===== config.mk =====
export PLATFORM = ihp-sg13g2
export DESIGN_NAME = packer_arbiter
export DESIGN_NICKNAME = d
export VERILOG_FILES = /design/src/rtl/packer_arbiter_pkg.sv /design/src/rtl/packer_arbiter_rr_select.sv /design/src/rtl/packer_arbiter.sv
export SDC_FILE = /design/constraint.sdc
export NUM_CORES = 1
export LEC_CHECK = 0
export ABC_AREA = 1
export ABC_CLOCK_PERIOD_IN_PS = 1200
export BUFFER_PORTS_ARGS = -buffer_cell sg13g2_buf_2
export CAP_MARGIN = 30
export CORE_ASPECT_RATIO = 0.5
export CORE_MARGIN = 20
export CORE_UTILIZATION = 49
export CTS_CLUSTER_DIAMETER = 200
export DETAILED_ROUTE_END_ITERATION = 10
export PLACE_DENSITY_LB_ADDON = 0.15
export SETUP_SLACK_MARGIN = 0.2
export SLEW_MARGIN = 20
export SYNTH_ARGS = -nofsm -noshare
export SYNTH_HDL_FRONTEND = slang
export SYNTH_SLANG_ARGS = --single-unit

===== constraint.sdc =====
create_clock -name clk_4f -period 1.2 [get_ports clk_4f]
set_clock_uncertainty 0.05 [all_clocks]
set_input_delay 0.12 -clock clk_4f [delete_from_list [all_inputs] [get_ports clk_4f]]
set_output_delay 0.12 -clock clk_4f [all_outputs]
set_load 0.05 [all_outputs]

===== src/rtl/packer_arbiter_pkg.sv =====
// Shared constants, lane index type and FSM encoding for the byte-lane packer/arbiter.
package packer_arbiter_pkg;

    localparam int unsigned NUM_LANES      = 4;
    localparam int unsigned BYTES_PER_WORD = 4;
    localparam int unsigned LANE_W         = 2;
    localparam int unsigned CNT_W          = 2;
    localparam int unsigned BYTE_W         = 8;
    localparam int unsigned WORD_W         = BYTES_PER_WORD * BYTE_W;
    localparam int unsigned BUS_W          = NUM_LANES * BYTE_W;

    typedef logic [LANE_W-1:0] lane_t;

    typedef enum logic {
        IDLE = 1'b0,
        PACK = 1'b1
    } state_t;

endpackage


===== src/rtl/packer_arbiter_rr_select.sv =====
// Combinational round-robin picker: first requesting lane after 'last', wrapping.
module rr_select
    import packer_arbiter_pkg::*;
(
    input  logic [NUM_LANES-1:0] req,
    input  lane_t                last,
    output logic [NUM_LANES-1:0] gnt,
    output lane_t                idx,
    output logic                 any
);

    lane_t cand;
    logic  found;

    // Scan last+1 .. last+4; the 2-bit add provides the mod-4 wrap.
    always_comb begin
        gnt   = '0;
        idx   = '0;
        cand  = '0;
        found = 1'b0;
        for (int unsigned i = 1; i <= NUM_LANES; i++) begin
            cand = last + LANE_W'(i);
            if (!found && req[cand]) begin
                found     = 1'b1;
                idx       = cand;
                gnt[cand] = 1'b1;
            end
        end
    end

    assign any = |req;

endmodule


===== src/rtl/packer_arbiter.sv =====
// Grants one byte lane round-robin and packs four of its bytes, MSB first, into a 32-bit word.
module packer_arbiter
    import packer_arbiter_pkg::*;
(
    input  logic                 clk_4f,
    input  logic                 reset,
    input  logic [NUM_LANES-1:0] req_in,
    input  logic [NUM_LANES-1:0] valid_in,
    input  logic [BUS_W-1:0]     data_in,
    output logic [NUM_LANES-1:0] gnt_out,
    output logic [WORD_W-1:0]    data_out,
    output logic                 valid_out,
    output lane_t                lane_out,
    output logic                 err_out
);

    state_t               state, state_d;
    logic [CNT_W-1:0]     byte_cnt, cnt_d;
    lane_t                last_lane, last_d;
    lane_t                cur_lane, cur_d;
    logic [NUM_LANES-1:0] gnt_d;
    logic [WORD_W-1:0]    data_d;
    logic                 valid_d;
    lane_t                lane_d;
    logic                 err_d;

    logic [NUM_LANES-1:0] rr_gnt;
    lane_t                rr_idx;
    logic                 rr_any;

    rr_select u_rr_select (
        .req  (req_in),
        .last (last_lane),
        .gnt  (rr_gnt),
        .idx  (rr_idx),
        .any  (rr_any)
    );

    // Byte offsets: granted lane's byte in data_in, and slot k counted down from [31:24].
    logic [4:0] lane_pos;
    logic [4:0] word_pos;
    assign lane_pos = {cur_lane, 3'b000};
    assign word_pos = {~byte_cnt, 3'b000};

    always_ff @(posedge clk_4f) begin
        if (reset) begin
            state     <= IDLE;
            byte_cnt  <= '0;
            last_lane <= LANE_W'(NUM_LANES - 1);
            cur_lane  <= '0;
            gnt_out   <= '0;
            data_out  <= '0;
            valid_out <= 1'b0;
            lane_out  <= '0;
            err_out   <= 1'b0;
        end else begin
            state     <= state_d;
            byte_cnt  <= cnt_d;
            last_lane <= last_d;
            cur_lane  <= cur_d;
            gnt_out   <= gnt_d;
            data_out  <= data_d;
            valid_out <= valid_d;
            lane_out  <= lane_d;
            err_out   <= err_d;
        end
    end

    always_comb begin
        state_d = state;
        cnt_d   = byte_cnt;
        last_d  = last_lane;
        cur_d   = cur_lane;
        gnt_d   = gnt_out;
        data_d  = data_out;
        valid_d = 1'b0;
        lane_d  = lane_out;
        err_d   = 1'b0;
        unique case (state)
            IDLE: begin
                gnt_d = '0;
                if (rr_any) begin
                    gnt_d   = rr_gnt;
                    cur_d   = rr_idx;
                    cnt_d   = '0;
                    state_d = PACK;
                end
            end
            PACK: begin
                if (valid_in[cur_lane]) begin
                    data_d[word_pos +: BYTE_W] = data_in[lane_pos +: BYTE_W];
                    cnt_d = byte_cnt + CNT_W'(1);
                    if (byte_cnt == CNT_W'(BYTES_PER_WORD - 1)) begin
                        valid_d = 1'b1;
                        lane_d  = cur_lane;
                        gnt_d   = '0;
                        last_d  = cur_lane;
                        cnt_d   = '0;
                        state_d = IDLE;
                    end
                end else if (byte_cnt == '0) begin
                    // Nothing captured yet: withdrawal leaves the rotation untouched.
                    if (!req_in[cur_lane]) begin
                        gnt_d   = '0;
                        state_d = IDLE;
                    end
                end else begin
                    err_d   = 1'b1;
                    data_d  = '0;
                    cnt_d   = '0;
                    gnt_d   = '0;
                    last_d  = cur_lane;
                    state_d = IDLE;
                end
            end
            default: state_d = IDLE;
        endcase
    end

endmodule


==> impl_metrics.ini, run 1 <==
[outcome]
status = finished, violations left
violations = negative setup slack

[logic_synthesis]
ys_ff_latch = 47
yosysTopAreaCell = dfrbpq_1
syn_inst = 365
synthMuxAreaShare = 0
synth_top_area_share = 0.463
yosys.area_share.simple = 0.266
synth_compound_gate_area_share = 0.182
synth_warnings = 1
syn_area_sq_um = 4970
avgSynthCellArea_sq_um = 13.6
synthXorXnorAreaFrac = 0
synth_comb_area_leader = simple AND/OR/NAND/NOR gates
yosysUniqueCellTypes = 28
yosysSeqAreaShare = 0.463
yosys-top-cells-area = dfrbpq_1 46%, nand2_1 12%, a21oi_1 9.3%

[detailed_routing]
vias = 3135
drtPass1Iterations = 4
routed_wl_um = 12900
drt_iter0_drc = 157
via_per_inst = 5.16
ant_nets = 0
wl_per_cell_um = 21.3
drcViolationCount = 0

[cts]
path_clk_slew_ps = 30
cts.sinks = 47
htreeDepth = 3
ctsHoldBuffers = 0
clockBufferDepth = 2
tritoncts = done
clock_latency_ps = 170
cts-root-buf = buf_8
numCtsBuffers = 9

[worst_setup_path]
cp.arrival_ps = 1290
required_ps = 1200
crit_family = simple AND/OR/NAND/NOR gates
cp_num_buf_inv = 3
cp-end-kind = flop
cp_slowest_stage_delay_ps = 230
cp-start-kind = flop
critPathKind = reg2reg
cp_num_cells = 13
cp_slowest_cell = dfrbpq_2
cp_cell_sequence = buf_8, nor2_2, nor2_2, nand2_2, nand2_2, nor2_2, buf_2, nand2_2, inv_1, a21oi_1, nand2_1, nand2_1, a21oi_1
reg2reg_depth = 13
cp_max_fo = 6

[floorplanning]
tapcell.inserted = 0
rows = 18
core_area_sq_um = 9670
initial_utilization = 0.514
die_height_um = 111
pin_count = 82
die_w_um = 182
dieArea_sq_um = 20300

[timing]
finalHoldViolations = 0
tightest_slew_ps = 290
fmax_ghz = 0.773
finalCritPeriodShare = 1.08
grt_setup_unrepaired = yes
finalSetupTns_ps = -739
timing.final.crit_period_ps = 1290
slew_headroom = 0.884
fanout_violations = 0
slew_viol_final = 0
setup_viol = 25
holdWs_ps = 96.2
finalWorstSetupSlack_ps = -94.0

[place]
dpl_cell_area_sq_um = 6410
port_buffers = 81
gp_congestion = 0.519
dpl.hpwl_um = 9410

[power_and_ir_drop]
p_leak_nw = 190
p_switching_mw = 1.45
p_seq_frac = 0.464
swShare = 0.284
p_per_area_nw_per_um2 = 681
p_clk_frac = 0.198
vdd_drop_max_v = 0.0115
p_int_mw = 3.66
pwr-share-comb = 0.338

[global_routing]
grt_pass1_wl_um = 20000
grt_max_degree = 9
antenna_found_initial = 0
grt_pass1_vias = 3039
track_usage = 0.0860
overflow = 0

[final_layout]
final_cell_mix = 100 x buf_2, 87 x buf_1, 55 x nand2_1
nets = 645
layout_commonest_cell = buf_2
diodes = 0
final_cell_area_sq_um = 7500
drive_above_1_share = 0.334
syn2layout_area_growth_pct = 51.0
fillCellCount = 431

[worst_hold_path]
hp-class = in2reg
hold_depth = 2

[run]
max_cap_viol_count = 0
[cells by family (layout without fill, tap and decap cells)]
| group | count (synthesis) | after routing |
|---|---|---|
| other | 1 | 47 |
| AO/OA/AOI/OAI | 97 | 97 |
| flip-flops | 47 | 47 |
| AND/OR/NAND/NOR | 164 | 164 |
| buffers and inverters | 56 | 253 |
[flip-flops by register name, summed over array words and instances (netlist names)]
name       count
err_out        1
valid_out      1
data_out      32
byte_cnt       2
last_lane      2
lane_out       2
state          1
gnt_out        4
cur_lane       2
[Yosys cell counts, drive strengths merged]
cell,count
nand3b,2
a21o,1
nor2b,3
nor2,27
nand2,89
buf,15
a22oi,6
a21oi,53
o21ai,37
nand2b,2
nor4,1
dfrbpq,47
inv,41
tiehi,1
nand3,28
nor3,6
and2,6
[per-stage QoR]
stage	cells	power [mW]	utilization	setup slack [ps]
5_1_grt	608	5.36	0.776	-182
4_1_cts	595	4.97	0.753	-5.14
2_1_floorplan	411	3.21	-	10.3
6_report	608	5.11	0.776	-94.0
3_3_place_gp	542	3.63	0.663	-25.1
3_5_place_dp	542	3.64	0.663	-24.3
[layout make-up]
cell class	instances	area, sq um	share of cell area
clock buffer	15	256	0.0341
clock inverter	1	5.44	0.000725
inverter	41	278	0.0370
multi-input combinational	261	2440	0.325
sequential	47	2310	0.308
tie	47	341	0.0455
timing repair buffer	196	1870	0.250
[worst reg2reg max path, delay by kind of cell, from the launching register on]
family	cells	stage delay, ps
compound gates	2	130
buf+inv	3	250
flops	1	230
simple gates	8	510
[repair_timing]
item                       CTS  global route
setup buffers               37            13
setup endpoints to repair   45            46
pin swaps                   27            17
gates resized for setup     64            26
[power by group through the flow]
| stage | combinational [mW] | clock (mW) | sequential [mW] |
|---|---|---|---|
| after global placement | 1.25 | 0 | 2.38 |
| final | 1.73 | 1.01 | 2.37 |
| after detailed placement | 1.26 | 0 | 2.38 |
| after CTS | 1.57 | 1.04 | 2.37 |
| after floorplan | 0.679 | 0 | 2.53 |
| after global routing | 1.88 | 1.10 | 2.38 |
[worst paths after layout]
kind	from	end	slack, ps
max reg2reg	last_lane[0]$_SDFFE_PP1P_	gnt_out[3]$_SDFFE_PP0P_	-90
min	reset	byte_cnt[1]$_SDFFE_PP0P_	100
min reg2reg	data_out[17]$_SDFFE_PP0P_	data_out[17]$_SDFFE_PP0P_	240
max	last_lane[0]$_SDFFE_PP1P_	gnt_out[3]$_SDFFE_PP0P_	-90
[per-layer routing]
metal   GRT usage  routed length [um]  vias to the layer above
Metal5          0                   0                        -
Metal3      0.124                5190                       88
Metal2      0.234                7310                     1379
Metal1          -                   -                     1668
Metal4   0.000908                 432                        0
Note: power is estimated with default switching activity, not from simulation.
==> run 2: changes to the inputs <==
--- a/config.mk
+++ b/config.mk
@@ -6,12 +6,11 @@
 export NUM_CORES = 1
 export LEC_CHECK = 0
 export ABC_AREA = 1
-export ABC_CLOCK_PERIOD_IN_PS = 1200
+export ABC_CLOCK_PERIOD_IN_PS = 1300
 export BUFFER_PORTS_ARGS = -buffer_cell sg13g2_buf_2
 export CAP_MARGIN = 30
-export CORE_ASPECT_RATIO = 0.5
 export CORE_MARGIN = 20
-export CORE_UTILIZATION = 49
+export CORE_UTILIZATION = 54
 export CTS_CLUSTER_DIAMETER = 200
 export DETAILED_ROUTE_END_ITERATION = 10
 export PLACE_DENSITY_LB_ADDON = 0.15
==> constraint.sdc (replaced) <==
create_clock -name clk_4f -period 1.3 [get_ports clk_4f]
set_clock_uncertainty 0.05 [all_clocks]
set_input_delay 0.13 -clock clk_4f [delete_from_list [all_inputs] [get_ports clk_4f]]
set_output_delay 0.13 -clock clk_4f [all_outputs]
set_load 0.05 [all_outputs]
==> impl_metrics.ini, run 2 (synthesized netlist as in run 1, its figures left out) <==
[final_layout]
nets = 625
layout_commonest_cell = buf_2
diodes = 0
top_register = data_out
final_cell_mix = 98 x buf_2, 65 x buf_1, 47 x tiehi
reg.largest.list = data_out x32, gnt_out x4
drive_above_1_share = 0.384
largest_register_ffs = 32
syn2layout_area_growth_pct = 50.3

[timing]
finalHoldViolations = 0
holdWs_ps = 61.6
tightest_slew_ps = 314
timing.final.crit_period_ps = 1450
fanout_violations = 0
slew_headroom = 0.875
grt_setup_unrepaired = yes
fmax_ghz = 0.689
finalWorstSetupSlack_ps = -152
finalCritPeriodShare = 1.12
slew_viol_final = 0
setup_viol = 29

[global_routing]
overflow = 0
track_usage = 0.0984
grt_pass1_wl_um = 20100
grt_pass1_vias = 3016
grt_max_degree = 9
antenna_found_initial = 0

[worst_setup_path]
required_ps = 1330
cp_cell_sequence = inv_8, a21oi_2, o21ai_1, nand2_2, buf_8, buf_8, a21oi_2, buf_2, and2_1, o21ai_1, a21oi_1
critPathKind = reg2reg
cp-end-kind = flop
cp_slowest_cell = dfrbpq_1
cp.arrival_ps = 1480
cp_slowest_stage_delay_ps = 250
cp_max_fo = 8
cp-start-kind = flop
cp_num_buf_inv = 4
crit_family = compound AO/OA/AOI/OAI gates

[cts]
cts.sinks = 47
clockBufferDepth = 2
htreeDepth = 3
clock_latency_ps = 230
path_clk_slew_ps = 60
tritoncts = done
numCtsBuffers = 9
cts-root-buf = buf_4

[floorplanning]
die_w_um = 136
initial_utilization = 0.573
pin_count = 82
rows = 24
core_area_sq_um = 8670
dieArea_sq_um = 18500
die_height_um = 136
tapcell.inserted = 0

[detailed_routing]
dr_wl_metal3_um = 5710
wl_per_cell_um = 26.1
vias = 3537
highest_layer = Metal5
drcViolationCount = 0
wl_metal2_um = 7690
drt_iter0_drc = 333
ant_nets = 0
route.metal4.wl_um = 1890
routed_wl_um = 15300
via_per_inst = 6.02
drtPass1Iterations = 5

[run]
max_cap_viol_count = 0

[power_and_ir_drop]
vdd_drop_max_v = 0.00664
p_leak_nw = 142
p_per_area_nw_per_um2 = 604

[place]
gp_congestion = 0.483
port_buffers = 81
dpl_worst_slack_ps = -1.29
dpl.hpwl_um = 9000

[outcome]
violations = negative setup slack
status = finished, violations left

[worst_hold_path]
hp-class = in2reg
==> run 2: cell types whose count changed in the layout (fill, tap and decap cells not counted), moves of 2 or more <==
cell,change
buf_8,-2
nand2_2,+9
inv_8,+2
buf_2,-2
buf_1,-22
buf_4,+7
a21oi_1,-12
inv_2,-4
a21oi_2,+12
inv_4,+3
nand2_1,-9
==> run 2: timing repair <==
action,4_1_cts,5_1_grt
hold buffers,0,0
setup endpoints to repair,45,46
pin swaps,29,33
setup buffers,42,18
resized for setup,63,65
==> run 2: metal layers <==
metal / track usage / up-vias
Metal1: - / 1633
Metal2: 0.278 / 1614
Metal3: 0.132 / 287
Metal4: 0.00285 / 3
Metal5: 0 / -
==> run 2: final cells by class <==
type	instances	area, sq um
Multi-Input combinational cell	261	2540
Timing Repair Buffer	176	1790
Tie cell	47	341
Sequential cell	47	2310
Clock inverter	1	5.44
Fill cell	285	1200
Inverter	41	312
Clock buffer	15	174
==> run 2: per-stage QoR <==
step           area, sq um  TNS, ps  std cells  total power [mW]  utilization
2_1_floorplan         5340        0        411              2.96            -
3_3_place_gp          6150        0        512              3.24        0.710
3_5_place_dp          6150    -1.29        512              3.26        0.710
4_1_cts               6950        0        570              4.14        0.802
5_1_grt               7470    -4050        588              4.68        0.862
6_report              7470    -1270        588              4.51        0.862
==> run 2: final timing paths <==
path	startpoint	end	slack (ps)	cells past startpoint
setup / recovery	cur_lane[1]$_SDFFE_PP0P_	data_out[24]$_SDFFE_PP0P_	-150	11
hold / removal	reset	cur_lane[0]$_SDFFE_PP0P_	60	2
setup reg to reg	cur_lane[1]$_SDFFE_PP0P_	data_out[24]$_SDFFE_PP0P_	-150	11
hold reg to reg	data_out[22]$_SDFFE_PP0P_	data_out[22]$_SDFFE_PP0P_	250	2
==> run 2: report_power, final <==
| part | internal [mW] | switching [mW] |
|---|---|---|
| clock network | 0.309 | 0.349 |
| registers | 2.11 | 0.0697 |
| logic | 0.683 | 0.989 |
==> run 2: worst reg2reg max path, stage delays in order, from the launching register on <==
cell and delay (ps):
dfrbpq_1 250, inv_8 50, a21oi_2 30, o21ai_1 60, nand2_2 120, buf_8 110, buf_8 80, a21oi_2 80
buf_2 110, and2_1 100, o21ai_1 100, a21oi_1 150
==> run 3: changes to the inputs <==
--- a/config.mk
+++ b/config.mk
@@ -10,7 +10,7 @@
 export BUFFER_PORTS_ARGS = -buffer_cell sg13g2_buf_2
 export CAP_MARGIN = 30
 export CORE_MARGIN = 20
-export CORE_UTILIZATION = 54
+export CORE_UTILIZATION = 30
 export CTS_CLUSTER_DIAMETER = 200
 export DETAILED_ROUTE_END_ITERATION = 10
 export PLACE_DENSITY_LB_ADDON = 0.15
==> impl_metrics.ini, run 3 (synthesized netlist as in run 1, its figures left out) <==
[power_and_ir_drop]
p_switching_mw = 1.28
p_per_area_nw_per_um2 = 598
p_clk_frac = 0.152
swShare = 0.296
p_leak_nw = 574
vdd_drop_max_v = 0.00496
pwr-share-comb = 0.343
p_int_mw = 3.04
p_seq_frac = 0.505

[floorplanning]
die_height_um = 169
core_area_sq_um = 16000
pin_count = 82
tapcell.inserted = 0
dieArea_sq_um = 28500
rows = 33
initial_utilization = 0.311
die_w_um = 169

[final_layout]
nets = 620
drive_above_1_share = 0.358
syn2layout_area_growth_pct = 45.3
fin_cells = 583
largest_register_ffs = 32
layout_commonest_cell = buf_2
final_cell_mix = 100 x buf_2, 64 x buf_1, 52 x nand2_1
reg.largest.list = data_out x32, gnt_out x4
top_register = data_out
fillCellCount = 1053
diodes = 0

[detailed_routing]
routed_wl_um = 13200
via_per_inst = 5.20
route.metal4.wl_um = 641
vias = 3030
drtPass1Iterations = 4
wl_per_cell_um = 22.7
ant_nets = 0
drt_iter0_drc = 129
drcViolationCount = 0
dr_wl_metal3_um = 5280
wl_metal2_um = 7320

[cts]
cts.sinks = 47
ctsHoldBuffers = 0
tritoncts = done
htreeDepth = 3
numCtsBuffers = 9
clockBufferDepth = 2
clock_latency_ps = 240
cts-root-buf = buf_4
path_clk_slew_ps = 60

[worst_setup_path]
cp.arrival_ps = 1370
crit_family = compound AO/OA/AOI/OAI gates
rr_endpoint = data_out[22]$_SDFFE_PP0P_
cp-start-kind = flop
critPathKind = reg2reg
path_common_cell = nand2_2
cp-end-kind = flop
cp_num_buf_inv = 3
cp_cell_sequence = a21oi_2, o21ai_1, nand2_2, buf_8, nand2_2, nand2_2, a21oi_2, inv_4, buf_8, o21ai_1, a21oi_1
reg2reg_depth = 11
cp_slowest_cell = dfrbpq_2
r2r_setup_slack_ps = 0.5
cp_max_fo = 8
required_ps = 1370
cp_slowest_stage_delay_ps = 250
worstReg2RegStart = cur_lane[0]$_SDFFE_PP0P_

[place]
gp_congestion = 0.497
placedCellCount = 524
dpl.hpwl_um = 10400
port_buffers = 81
dpl_worst_slack_ps = -19.8

[timing]
grt_setup_unrepaired = yes
finalCritPeriodShare = 1.00
finalWorstSetupSlack_ps = 0.484
slew_headroom = 0.875
setup_viol = 0
fmax_ghz = 0.770
timing.final.crit_period_ps = 1300
tightest_slew_ps = 314
fanout_violations = 0
finalHoldViolations = 0
slew_viol_final = 0

[global_routing]
grt_max_degree = 9
antenna_found_initial = 0
overflow = 0
track_usage = 0.0631
grt_pass1_vias = 3132
grt_pass1_wl_um = 20200

[worst_hold_path]
hold_end = byte_cnt[1]$_SDFFE_PP0P_
hold_depth = 2
hold_start = reset
hp-class = in2reg

[outcome]
status = complete, no violations

[run]
max_cap_viol_count = 0
==> run 3: worst max path at each step <==
stage	startpoint	to	cells after the start	slack (ps)
2_1_floorplan	cur_lane[0]$_SDFFE_PP0P_	data_out[22]$_SDFFE_PP0P_	10	110
6_report	cur_lane[0]$_SDFFE_PP0P_	data_out[22]$_SDFFE_PP0P_	11	0.5
5_1_grt	cur_lane[0]$_SDFFE_PP0P_	data_out[22]$_SDFFE_PP0P_	11	-90
3_3_place_gp	cur_lane[1]$_SDFFE_PP0P_	data_out[25]$_SDFFE_PP0P_	10	-30
3_5_place_dp	cur_lane[0]$_SDFFE_PP0P_	data_out[25]$_SDFFE_PP0P_	9	-20
4_1_cts	cur_lane[0]$_SDFFE_PP0P_	data_out[6]$_SDFFE_PP0P_	9	50
==> run 3: worst reg2reg max path: stages (launching register included) <==
cell and delay (ps):
dfrbpq_2 250, a21oi_2 70, o21ai_1 60, nand2_2 80, buf_8 100, nand2_2 40
nand2_2 110, a21oi_2 130, inv_4 80, buf_8 80, o21ai_1 80, a21oi_1 40
==> run 3: metrics by stage <==
stage	hold WS, ps	util	area (sq um)	TNS (ps)	power [mW]
6_report	50.5	0.452	7220	0	4.32
3_5_place_dp	232	0.391	6250	-19.8	3.34
4_1_cts	49.8	0.424	6780	0	4.14
2_1_floorplan	151	-	5340	0	2.96
5_1_grt	37.3	0.452	7220	-770	4.55
3_3_place_gp	229	0.391	6250	-32.7	3.33
==> run 3: cell type report <==
class / count / area (sq um) / area share
Clock buffer: 15 / 174 / 0.0241
Clock inverter: 1 / 5.44 / 0.000754
Inverter: 41 / 296 / 0.0409
Multi-Input combinational cell: 261 / 2470 / 0.342
Sequential cell: 47 / 2310 / 0.320
Tie cell: 47 / 341 / 0.0472
Timing Repair Buffer: 171 / 1630 / 0.225
==> run 3: timing repair <==
action / CTS / global route
pin swaps: 13 / 24
setup buffers: 28 / 15
gates resized for setup: 39 / 65
endpoints found under the setup margin: 45 / 46
==> run 3: per-layer routing <==
layer | global-route usage | vias to the layer above | part of all wire
Metal2 | 0.171 | 1314 | 0.55
Metal3 | 0.0905 | 89 | 0.40
Metal4 | 0.000482 | 0 | 0.048
Metal5 | 0 | - | 0
Metal1 | - | 1627 | -
==> run 3: power groups by stage <==
stage          Sequential, mW  Clock [mW]  Combinational (mW)
4_1_cts                  2.18       0.686                1.28
3_5_place_dp             2.20           0                1.13
2_1_floorplan            2.33           0               0.623
5_1_grt                  2.19       0.739                1.62
3_3_place_gp             2.20           0                1.12
6_report                 2.18       0.656                1.48
